==> src/rtl/reg_file_sb.sv <==
// reg_file_sb: multi-port register file with a per-register scoreboard
// (busy) bit and a sequential whole-file clear engine.
//
// Port priority: write port 1 beats write port 0 on an address collision.
// An issue (busy set) beats a write-back (busy clear) on the same register.
// While the clear engine runs, every write, issue and clear request is
// dropped, and reads see stored contents only, with no write bypass.
// clr_busy is the registered image of the clear FSM state, so it is high
// exactly while the FSM sits in CLEAR.
module reg_file_sb #(
    parameter int DATA_W   = 16,
    parameter int ADDR_W   = 3,
    parameter int ZERO_REG = 1
) (
    input  logic              clk,
    input  logic              rst,
    input  logic              wr0_en,
    input  logic [ADDR_W-1:0] wr0_addr,
    input  logic [DATA_W-1:0] wr0_data,
    input  logic              wr1_en,
    input  logic [ADDR_W-1:0] wr1_addr,
    input  logic [DATA_W-1:0] wr1_data,
    input  logic [ADDR_W-1:0] rd0_addr,
    output logic [DATA_W-1:0] rd0_data,
    output logic              rd0_busy,
    input  logic [ADDR_W-1:0] rd1_addr,
    output logic [DATA_W-1:0] rd1_data,
    output logic              rd1_busy,
    input  logic              iss_en,
    input  logic [ADDR_W-1:0] iss_addr,
    input  logic              clr_req,
    output logic              clr_busy
);

    localparam int DEPTH = 2 ** ADDR_W;

    typedef enum logic {
        ST_IDLE  = 1'b0,
        ST_CLEAR = 1'b1
    } state_t;

    state_t            state_q;
    logic [ADDR_W-1:0] cnt_q;
    logic              clr_busy_q;
    logic [DATA_W-1:0] regs_q [DEPTH];
    logic [DEPTH-1:0]  busy_q;
    logic [DEPTH-1:0]  busy_d;

    logic idle;
    logic wr0_ok;
    logic wr1_ok;
    logic iss_ok;

    // Address 0 is a hardwired zero register only when ZERO_REG is set.
    function automatic logic is_zero_reg(input logic [ADDR_W-1:0] a);
        return (ZERO_REG != 0) && (a == '0);
    endfunction

    // Qualified requests: only honoured in IDLE and never to the zero register.
    assign idle   = (state_q == ST_IDLE);
    assign wr0_ok = idle && wr0_en && !is_zero_reg(wr0_addr);
    assign wr1_ok = idle && wr1_en && !is_zero_reg(wr1_addr);
    assign iss_ok = idle && iss_en && !is_zero_reg(iss_addr);

    // Read port 0: zero register, then same-cycle write bypass (wr1 first), then storage.
    always_comb begin
        rd0_data = regs_q[rd0_addr];
        if (is_zero_reg(rd0_addr)) begin
            rd0_data = '0;
        end else if (wr1_ok && (wr1_addr == rd0_addr)) begin
            rd0_data = wr1_data;
        end else if (wr0_ok && (wr0_addr == rd0_addr)) begin
            rd0_data = wr0_data;
        end
    end

    // Read port 1: same selection as port 0.
    always_comb begin
        rd1_data = regs_q[rd1_addr];
        if (is_zero_reg(rd1_addr)) begin
            rd1_data = '0;
        end else if (wr1_ok && (wr1_addr == rd1_addr)) begin
            rd1_data = wr1_data;
        end else if (wr0_ok && (wr0_addr == rd1_addr)) begin
            rd1_data = wr0_data;
        end
    end

    // Busy flags come straight from storage; no bypass of issue or write-back.
    assign rd0_busy = busy_q[rd0_addr] && !is_zero_reg(rd0_addr);
    assign rd1_busy = busy_q[rd1_addr] && !is_zero_reg(rd1_addr);
    assign clr_busy = clr_busy_q;

    // Scoreboard next state: clear engine zeroes its entry, else write-backs clear and issue sets last.
    always_comb begin
        busy_d = busy_q;
        if (state_q == ST_CLEAR) begin
            busy_d[cnt_q] = 1'b0;
        end else begin
            if (wr0_ok) busy_d[wr0_addr] = 1'b0;
            if (wr1_ok) busy_d[wr1_addr] = 1'b0;
            if (iss_ok) busy_d[iss_addr] = 1'b1;
        end
    end

    // Scoreboard storage.
    always_ff @(posedge clk or posedge rst) begin
        if (rst) begin
            busy_q <= '0;
        end else begin
            busy_q <= busy_d;
        end
    end

    // Register storage: clear engine zeroes one entry per cycle, otherwise wr1 wins over wr0.
    always_ff @(posedge clk or posedge rst) begin
        if (rst) begin
            for (int i = 0; i < DEPTH; i++) begin
                regs_q[i] <= '0;
            end
        end else begin
            for (int i = 0; i < DEPTH; i++) begin
                if (state_q == ST_CLEAR) begin
                    if (cnt_q == ADDR_W'(i)) begin
                        regs_q[i] <= '0;
                    end
                end else if (wr1_ok && (wr1_addr == ADDR_W'(i))) begin
                    regs_q[i] <= wr1_data;
                end else if (wr0_ok && (wr0_addr == ADDR_W'(i))) begin
                    regs_q[i] <= wr0_data;
                end
            end
        end
    end

    // Clear FSM: IDLE -> CLEAR on request, walk the counter over every entry, return after the last one.
    always_ff @(posedge clk or posedge rst) begin
        if (rst) begin
            state_q    <= ST_IDLE;
            cnt_q      <= '0;
            clr_busy_q <= 1'b0;
        end else begin
            case (state_q)
                ST_IDLE: begin
                    if (clr_req) begin
                        state_q    <= ST_CLEAR;
                        cnt_q      <= '0;
                        clr_busy_q <= 1'b1;
                    end
                end
                ST_CLEAR: begin
                    if (cnt_q == {ADDR_W{1'b1}}) begin
                        state_q    <= ST_IDLE;
                        cnt_q      <= '0;
                        clr_busy_q <= 1'b0;
                    end else begin
                        cnt_q <= cnt_q + 1'b1;
                    end
                end
                default: begin
                    state_q    <= ST_IDLE;
                    cnt_q      <= '0;
                    clr_busy_q <= 1'b0;
                end
            endcase
        end
    end

endmodule
==> config.mk <==
export PLATFORM = ihp-sg13g2
export DESIGN_NAME = reg_file_sb
export DESIGN_NICKNAME = d
export VERILOG_FILES = /design/src/rtl/reg_file_sb.sv
export SDC_FILE = /design/constraint.sdc
export NUM_CORES = 1
export LEC_CHECK = 0
export ABC_AREA = 1
export BUFFER_PORTS_ARGS = -buffer_cell sg13g2_buf_2
export CAP_MARGIN = 0
export CORE_UTILIZATION = 45
export DETAILED_ROUTE_END_ITERATION = 16
export GPL_TIMING_DRIVEN = 0
export HOLD_SLACK_MARGIN = 0.05
export PLACE_DENSITY = 0.69
export REMOVE_ABC_BUFFERS = 1
export SETUP_SLACK_MARGIN = 0.5
export SLEW_MARGIN = 20
export SYNTH_ARGS = -nofsm -noshare
export SYNTH_HDL_FRONTEND = slang
export SYNTH_SLANG_ARGS = --single-unit
==> constraint.sdc <==
create_clock -name clk -period 2.97 [get_ports clk]
set_input_delay 0.1485 -clock clk [delete_from_list [all_inputs] [get_ports clk]]
set_output_delay 0.1485 -clock clk [all_outputs]
set_load 0.01 [all_outputs]
; Word level (Yosys, flattened, before mapping)
; Index checks and enable logic that the tools add are counted.
[op_classes]
eq_ne = 34
addsub = 1
muxes = 71
reduce_logical = 60
order_cmp = 12
n_bitwise = 10
[op_table]
columns = cell, n
row1 = 16-bit 2-to-1 mux, 42
row2 = 16-bit binary-select mux with 3-bit select, 2
row3 = 8-bit 2-to-1 mux, 6
row4 = 3-bit equality test (second input constant), 12
row5 = 1-bit logical AND, 32
row6 = 8-bit AND, 3
row7 = 3-bit by 4-bit < comparator with 1-bit output (second input constant), 6
row8 = 8-bit NOT, 3
row9 = 3-bit nonzero test, 8
row10 = 3-bit by 2-bit equality test with 1-bit output (second input constant), 6
row11 = 3-bit zero test, 6
row12 = 2-bit AND reduction, 9
row13 = 2-bit by 1-bit != test with 1-bit output (second input constant), 8
row14 = 1-bit demux with 3-bit select, 4
row15 = 3-bit equality test, 4
row16 = 3-bit by 1-bit >= comparator with 1-bit output (second input constant), 4
row17 = 1-bit 2-to-1 mux, 10
row18 = 3-bit by 1-bit equality test with 1-bit output (second input constant), 3
row19 = 4-bit >= comparator (second input constant), 2
row20 = 3-bit NOT with 4-bit output, 2
row21 = 8-bit OR, 1
row22 = 1-bit binary-select mux with 3-bit select, 2
row23 = 3-bit 2-to-1 mux, 2
row24 = 3-bit case mux with 2 select lines, 1
row25 = other kinds (5), 10
[totals]
in_bits = 53
regBits = 141

; Logic depth before layout (Yosys ltp)
; Gate-level depths: netlist of the first run.
[logic_depth]
depth_word = 14
ltp_mapped = 11
ltp_nobuf = 9

; Least setup slack after synthesis of the first run
; OpenSTA, ideal clock, no wires.
[synth_timing]
path_kind = input -> register
startpoint = input wr1_addr[2]
endpoint = register regs_q[78] in the netlist's numbering
path_stages = 9
slack_ps = 1884
t_required_ps = 2843
setup_ps = 127
arrival_time_ps = 959
path_cell_list = buf_4 > nor2_1 > nor2b_2 > buf_8 > nor2_2 > a21oi_2 > buf_8 > nand2_1 > o21ai_1
[synth_between]
elab_chain_len = 6
[synth_lines]
columns = item, line_no
row1 = "start, declared", 21  ; input logic [ADDR_W-1:0] wr1_addr,
row2 = 3-bit zero test, 56  ; return (ZERO_REG != 0) && (a == '0);
row3 = 1-bit zero test, 62  ; assign wr1_ok = idle && wr1_en && !is_zero_reg(wr1_addr);
row4 = 1-bit logical AND, 62
row5 = 1-bit logical AND *, 127  ; end else if (wr1_ok && (wr1_addr == ADDR_W'(i))) begin
row6 = 3-bit nonzero test (no source line) / 16-bit 2-to-1 mux (equally long branches), -
row7 = 2-bit AND reduction (no source line) / 16-bit 2-to-1 mux (equally long branches), -
row8 = "end signal, assigned by index", 128  ; regs_q[i] <= wr1_data;
row9 = "end signal, assigned by index", 130  ; regs_q[i] <= wr0_data;
row10 = "end, declared", 45  ; logic [DATA_W-1:0] regs_q [DEPTH];
; Mark *: on every way between the ends. The rest lies on a longest branch, timed or not.
; A chain may end at the register's enable or synchronous reset.

; Worst setup path after layout of the first run
[layout_timing]
startpoint = register state_q
endpoint = register regs_q[33] in the netlist's numbering
[layout_between]
elab_chain_len = 6
[layout_lines]
columns = item, line_no
row1 = "start, declared", 42  ; state_t state_q;
row2 = "start signal, assigned", 139  ; state_q <= ST_IDLE;
row3 = "start signal, assigned", 146  ; state_q <= ST_CLEAR;
row4 = "start signal, assigned", 153  ; state_q <= ST_IDLE;
row5 = 1-bit NOT, 60  ; assign idle = (state_q == ST_IDLE);
row6 = "1-bit logical AND, on equally long branches (2 in a row)", "62, 61"
row7 = "1-bit logical AND, on equally long branches", "127, 129"
row8 = 3-bit nonzero test (no source line) / 16-bit 2-to-1 mux (equally long branches), -
row9 = 2-bit AND reduction (no source line) / 16-bit 2-to-1 mux (equally long branches), -
; Several ways; a longest one is shown, not always the timed one.

==> flow_summary.yaml, run 1 <==
outcome:
  status: "complete, but fails checks"
  violations: "max-fanout violations"
worst_setup_path:
  setup.worst_path.end_class: "register"
  critPathRequiredTime_ns: 3.22
  worstSetupStartpointType: "register"
  crit_type: "register to register"
  critPathMaxFanout: 8
  critical_path_at_ns: 2.64
layout:
  synthToLayoutAreaGrowth_pct: 14.9
  finalNetCount: 1990
  post_route_utilization_pct: 52.8
  post_route_cells_drive_above_1_share_pct: 12.0
  fill_count: 2630
  n_antenna_cell: 0
detailed_routing:
  detail_route.first_pass.iterations: 5
  vias_per_cell: 6.92
  metal4_length_mm: 9.40
  postRouteAntennaNets: 0
  wirelength_mm: 70.4
  drt_iter0_markers: 1515
  drt-wirelength-per-cell_um: 36.2
  vias: 13482
  wirelength_metal2_mm: 28.4
  total_metal3_wirelength_after_detailed_routing_mm: 32.0
  remaining_drc_errors: 0
pwr:
  power_per_cell_area_nw_per_um2: 393
  vdd.ir_drop.worst_uv: 14100
  power.leakage_nw: 1410
  power.total_mw: 9.10
clock_network:
  tritoncts: "built"
  clk_root_buffer_cell: "sg13g2_buf_8"
  cts.clk_slew.worst_paths_ns: 0.03
  tritoncts_num_sinks: 140
  cts.htree.levels: 5
  insertion_delay_ns: 0.38
  numCtsBuffers: 49
  clock_tree_buf_depth: 3
timing:
  hold-worst-slack_ns: 0.0721
  rsz0062_at_grt: "false"
  max_fanout_violation_count: 1
  final-hold-violation-count: 0
  relSlewSlack_pct: 82.8
  layout_worst_path_cycle_share_pct: 80.8
  setup_viol: 0
  timing.final.max_slew_violations: 0
  clock.fmax_mhz: 417
  finClkSkew_ns: 0.00636
  timing.final.crit_period_ns: 2.40
  tns_ns: 0
  worstMarginPinSlew_ns: 0.430
synth:
  largest_family_of_logic_cells_by_synthesized_area: "simple AND/OR/NAND/NOR gates"
  synth_flop_cell: "sg13g2_dfrbpq_1"
  synth.cell_area_um2: 20200
  synth.largest_area_cell: "sg13g2_dfrbpq_1"
  post_synth_num_cell_types: 26
  synthXorXnorAreaFrac_pct: 0.863
  synth_top_area_cells: "sg13g2_dfrbpq_1 34%, sg13g2_nand2_1 21%, sg13g2_nand3_1 11%, sg13g2_a21oi_1 5.5%, sg13g2_o21ai_1 4.7%"
  complex_gate_fraction_of_the_synthesized_area_pct: 13.8
  postSynthCellCount: 1730
  synthDominantCellAreaShare_pct: 34.0
  synthesis.yosys.warnings: 1
  syn-mean-instance-area_um2: 11.7
  synth_simple_gate_area_share_pct: 41.0
  synth_seq_area_share_pct: 34.0
  synth.ff_latch_count: 140
  synth_mux_area_share_pct: 0
floorplan:
  n_tap_cell: 0
  core_area_um2: 43900
  die_area_um2: 60900
  fp-row-count: 55
  die_w_um: 247
  start_util_pct: 45.9
  dieHeight_um: 247
  io_pins: 88
place:
  gpl_wtd_cong: 0.509
  placement.io_buffers: 87
  place.detailed.hpwl_mm: 52.4
global_route:
  pin_count_of_the_biggest_net_entering_global_routing: 17
  antenna_violations_before_repair: 0
  first_global_vias: 12261
  global_route_wire_length_before_repair_mm: 99.8
  overflow: 0
  grtUsageTotal_pct: 15.0
hold_path:
  holdCritPathClass: "input port to register"
job:
  drv.max_cap_violation_count: 0
==> per-stage QoR <==
step	setup slack (ns)	cells	instance area, um2
after floorplan	0.106	1563	18600
after global routing	0.503	1947	23200
after CTS	0.503	1941	22900
after global placement	-2.20	1650	19300
after detailed placement	-0.833	1867	20900
final	0.571	1947	23200
==> worst paths after layout <==
| kind | slack [ns] | endpoint | from | cells after the start |
|---|---|---|---|---|
| setup / recovery | 0.57 | regs_q[33]$_DFFE_PP0P_ | state_q$_DFF_PP0_ | 14 |
| hold / removal | 0.07 | regs_q[20]$_DFFE_PP0P_ | wr0_data[4] | 5 |
| setup reg to reg | 0.57 | regs_q[33]$_DFFE_PP0P_ | state_q$_DFF_PP0_ | 14 |
| hold reg to reg | 0.29 | regs_q[121]$_DFFE_PP0P_ | regs_q[121]$_DFFE_PP0P_ | 1 |
| max in group asynchronous | 1.93 | regs_q[71]$_DFFE_PP0P_ | rst | 6 |
| min in group asynchronous | 0.35 | regs_q[96]$_DFFE_PP0P_ | rst | 4 |
==> sequential cells by signal, indices dropped and copies added (netlist names) <==
register	cells
regs_q	128
busy_q	7
cnt_q	3
clr_busy	1
state_q	1
==> layout by cell type (no fill, tap or decap) <==
cell type and count:
sg13g2_a21oi_2 17, sg13g2_inv_1 93, sg13g2_buf_8 49, sg13g2_nand3_1 236, sg13g2_nor2b_1 40, sg13g2_nor2_1 91
sg13g2_buf_2 111, sg13g2_nor2b_2 1, sg13g2_nand3b_1 1, sg13g2_a22oi_1 1, sg13g2_nand2_1 592, sg13g2_xnor2_1 9
sg13g2_buf_4 18, sg13g2_o21ai_1 105, sg13g2_nor2_2 7, sg13g2_nand2b_1 20, sg13g2_nand4_1 11, sg13g2_nor3_1 34
sg13g2_dfrbpq_1 140, sg13g2_buf_1 172, sg13g2_a21oi_1 113, sg13g2_buf_16 16, sg13g2_inv_2 3, sg13g2_a21o_1 47
sg13g2_xor2_1 3, sg13g2_nand2_2 10, sg13g2_inv_4 1, sg13g2_dlygate4sd3_1 6
==> per-layer routing <==
layer   GRT usage [%]  part of all wire, %  vias to the layer above
Metal2           34.0                   40                     6183
Metal3           24.6                   45                     1096
Metal5          0.198                 0.92                        -
Metal1              -                    -                     6133
Metal4           2.24                   13                       70
==> report_power, final <==
| group | internal (mW) | total [mW] | switching, mW |
|---|---|---|---|
| Clock | 1.61 | 2.37 | 0.757 |
| Sequential | 3.63 | 3.96 | 0.336 |
| Combinational | 0.989 | 2.77 | 1.78 |
| Total | 6.23 | 9.10 | 2.88 |
==> cell families after synthesis <==
family          Yosys count
buf+inv                 252
compound gates          283
xor+xnor                 12
simple gates           1043
flops                   140
==> cell usage after synthesis (8+ instances only) <==
master / number
sg13g2_nor2b_1: 40
sg13g2_dfrbpq_1: 140
sg13g2_a21oi_1: 123
sg13g2_buf_2: 33
sg13g2_inv_1: 81
sg13g2_xnor2_1: 9
sg13g2_nor2_1: 91
sg13g2_buf_1: 104
sg13g2_a21o_1: 47
sg13g2_buf_8: 14
sg13g2_nand3_1: 236
sg13g2_nand4_1: 11
sg13g2_nand2_2: 8
sg13g2_nand2b_1: 20
sg13g2_o21ai_1: 105
sg13g2_buf_4: 16
sg13g2_nand2_1: 594
sg13g2_nor3_1: 34
==> worst max-delay path, cell delays in order (launching register included) <==
cell             delay [ns]
sg13g2_dfrbpq_1        0.17
sg13g2_buf_4           0.09
sg13g2_buf_1           0.14
sg13g2_buf_1           0.18
sg13g2_nor2_2          0.10
sg13g2_nand2_2         0.08
sg13g2_nor2_2          0.21
sg13g2_buf_2           0.28
sg13g2_buf_2           0.24
sg13g2_nor2_1          0.08
sg13g2_a21oi_2         0.08
sg13g2_buf_1           0.25
sg13g2_buf_2           0.22
sg13g2_nor2_1          0.07
sg13g2_a21oi_1         0.07
==> layout make-up <==
class	instances	area, um2	share of cell area [%]
clock buffer	49	1500	6.49
clock inverter	12	65.3	0.282
inverter	85	474	2.04
multi-input combinational	1338	11300	48.7
sequential	140	6860	29.6
timing repair buffer	323	2990	12.9
==> what timing repair did <==
item	CTS	global route
pin swaps	5	2
hold endpoints to repair	11	0
setup buffers	7	6
gates resized for setup	82	38
endpoints found under the setup margin	166	127
gates cloned	0	0
hold buffers	6	0
Power figures use the tool's default switching activity.
==> run 2, diff against run 1 <==
==> constraint.sdc (replaced) <==
create_clock -name clk -period 2.28 [get_ports clk]
set_input_delay 0.114 -clock clk [delete_from_list [all_inputs] [get_ports clk]]
set_output_delay 0.114 -clock clk [all_outputs]
set_load 0.01 [all_outputs]
==> flow_summary.yaml, run 2 (synthesis results as in run 1) <==
timing:
  relSlewSlack_pct: 84.7
  layout_worst_path_cycle_share_pct: 94.8
  worstMarginPinSlew_ns: 0.383
  hold-worst-slack_ns: 0.0825
  tns_ns: 0
  rsz0062_at_grt: "true"
  clock.fmax_mhz: 463
  finClkSkew_ns: 0.00521
  setup_viol: 0
  timing.final.max_slew_violations: 0
  max_fanout_violation_count: 1
  timing.final.crit_period_ns: 2.16
  final-hold-violation-count: 0
worst_setup_path:
  critical_path_at_ns: 2.42
  critical_path_s_most_frequent_cell: "sg13g2_buf_16"
  setup.worst_path.end_class: "register"
  r2r_end: "regs_q[19]$_DFFE_PP0P_"
  worstSetupStartpointType: "register"
  worstSetupStartpoint: "state_q$_DFF_PP0_"
  worst_path_largest_cell_delay_ns: 0.18
  timing.critical_path.slowest_stage_cell: "sg13g2_dfrbpq_2"
  r2r_slack_ns: 0.12
  crit_type: "register to register"
  cell_type_group_with_the_largest_total_delay_on_the_critical_path: "buffers and inverters"
  critPathRequiredTime_ns: 2.54
  source_of_the_worst_register_to_register_timing_path: "state_q$_DFF_PP0_"
  r2r_cells: 25
  cp_num_buf_inv: 19
  critPathMaxFanout: 3
place:
  placed_cells: 1867
  place.detailed.hpwl_mm: 52.4
  gpl_wtd_cong: 0.509
  placement.io_buffers: 87
  placed_area_um2: 20900
pwr:
  power.leakage_nw: 1280
  vdd.ir_drop.worst_uv: 16800
  power_per_cell_area_nw_per_um2: 502
clock_network:
  cts.htree.levels: 5
  tritoncts: "built"
  numCtsBuffers: 49
  clk_root_buffer_cell: "sg13g2_buf_8"
  insertion_delay_ns: 0.37
  clock_tree_buf_depth: 3
  cts.clk_slew.worst_paths_ns: 0.03
  tritoncts_num_sinks: 140
layout:
  largest-register: "regs_q"
  finish.instance_area_um2: 27500
  synthToLayoutAreaGrowth_pct: 36.4
  layout.cells.most_common: "sg13g2_nand2_1"
  post_route_cells_drive_above_1_share_pct: 26.2
  n_antenna_cell: 0
  largest_register_ffs: 128
  finalNetCount: 2103
  final-instance-count-excl-fill: 2060
  top_regs: "regs_q: 128 flops, busy_q: 7 flops, cnt_q: 3 flops"
  most-common-layout-cells: "514 x sg13g2_nand2_1, 236 x sg13g2_nand3_1, 140 x sg13g2_buf_1"
hold_path:
  min_delay_path_depth: 4
  holdCritPathClass: "input port to register"
  worst_hold_path_startpoint: "wr1_data[3]"
  hold_path_end: "regs_q[67]$_DFFE_PP0P_"
outcome:
  violations: "max-fanout violations"
  status: "complete, but fails checks"
global_route:
  grtUsageTotal_pct: 16.1
  first_global_vias: 13100
  global_route_wire_length_before_repair_mm: 108
  pin_count_of_the_biggest_net_entering_global_routing: 17
  overflow: 0
  antenna_violations_before_repair: 0
detailed_routing:
  wirelength_metal2_mm: 31.2
  remaining_drc_errors: 0
  metal4_length_mm: 13.4
  wirelength_mm: 79.1
  total_metal3_wirelength_after_detailed_routing_mm: 33.3
  detail_route.first_pass.iterations: 5
  drt-wirelength-per-cell_um: 38.4
  drt_iter0_markers: 1842
  vias: 14615
  vias_per_cell: 7.09
  postRouteAntennaNets: 0
floorplan:
  die_w_um: 247
  io_pins: 88
  start_util_pct: 45.9
  dieHeight_um: 247
  n_tap_cell: 0
  fp-row-count: 55
  die_area_um2: 60900
  core_area_um2: 43900
job:
  drv.max_cap_violation_count: 0
==> run 2: changes by cell type in the layout (fill, tap and decap cells not counted), moves of 35 or more <==
cell / previous run / this run
sg13g2_a21oi_1: 113 / 53
sg13g2_a21oi_2: 17 / 77
sg13g2_buf_16: 16 / 59
sg13g2_buf_8: 49 / 86
sg13g2_nand2_1: 592 / 514
sg13g2_nand2_2: 10 / 88
sg13g2_nor2_1: 91 / 56
sg13g2_nor2_2: 7 / 42
==> run 2: worst min-delay path: stages <==
cell and delay [ns]:
sg13g2_buf_2 0.10, sg13g2_nand2_1 0.05, sg13g2_a21o_1 0.11, sg13g2_a21oi_2 0.05
==> run 2: cell type report <==
class                           count  area (um2)
Clock buffer                       49        1500
Clock inverter                     12        65.3
Fill cell                        2192       16400
Inverter                           85         530
Multi-Input combinational cell   1338       12100
Sequential cell                   140        6860
Timing Repair Buffer              436        6440
==> run 2: how the worst max path moves through the flow <==
stage,end,slack (ns),cells after the start
after floorplan,regs_q[16]$_DFFE_PP0P_,-0.58,8
after global placement,regs_q[30]$_DFFE_PP0P_,-2.89,8
after detailed placement,regs_q[92]$_DFFE_PP0P_,-1.52,20
after CTS,rd0_data[3],0.22,17
after global routing,regs_q[16]$_DFFE_PP0P_,0.03,25
final,regs_q[19]$_DFFE_PP0P_,0.12,25
==> run 2: where the power goes <==
| group | switching, mW | total (mW) | internal (mW) |
|---|---|---|---|
| registers | 0.500 | 5.23 | 4.73 |
| clock network | 1.01 | 3.10 | 2.10 |
| logic | 2.92 | 5.49 | 2.57 |
| total | 4.43 | 13.8 | 9.39 |
==> run 2: stage by stage <==
stage	total power, mW	utilization, %	setup WS, ns
after CTS	12.7	59.6	0.223
after floorplan	6.98	-	-0.584
after global placement	8.08	44.1	-2.89
after detailed placement	8.45	47.6	-1.52
after global routing	14.2	62.7	0.0337
final	13.8	62.7	0.119
==> run 2: per-layer routing <==
metal	share of wire (%)	global-route usage (%)
Metal2	39	36.3
Metal3	42	25.4
Metal4	17	4.15
Metal5	1.5	0.176
==> run 2: repair_timing <==
action / CTS / global route
resized for setup: 406 / 195
setup buffers: 71 / 23
endpoints found under the setup margin: 174 / 160
hold endpoints to repair: 85 / 0
pin swaps: 64 / 65
hold buffers: 38 / 0
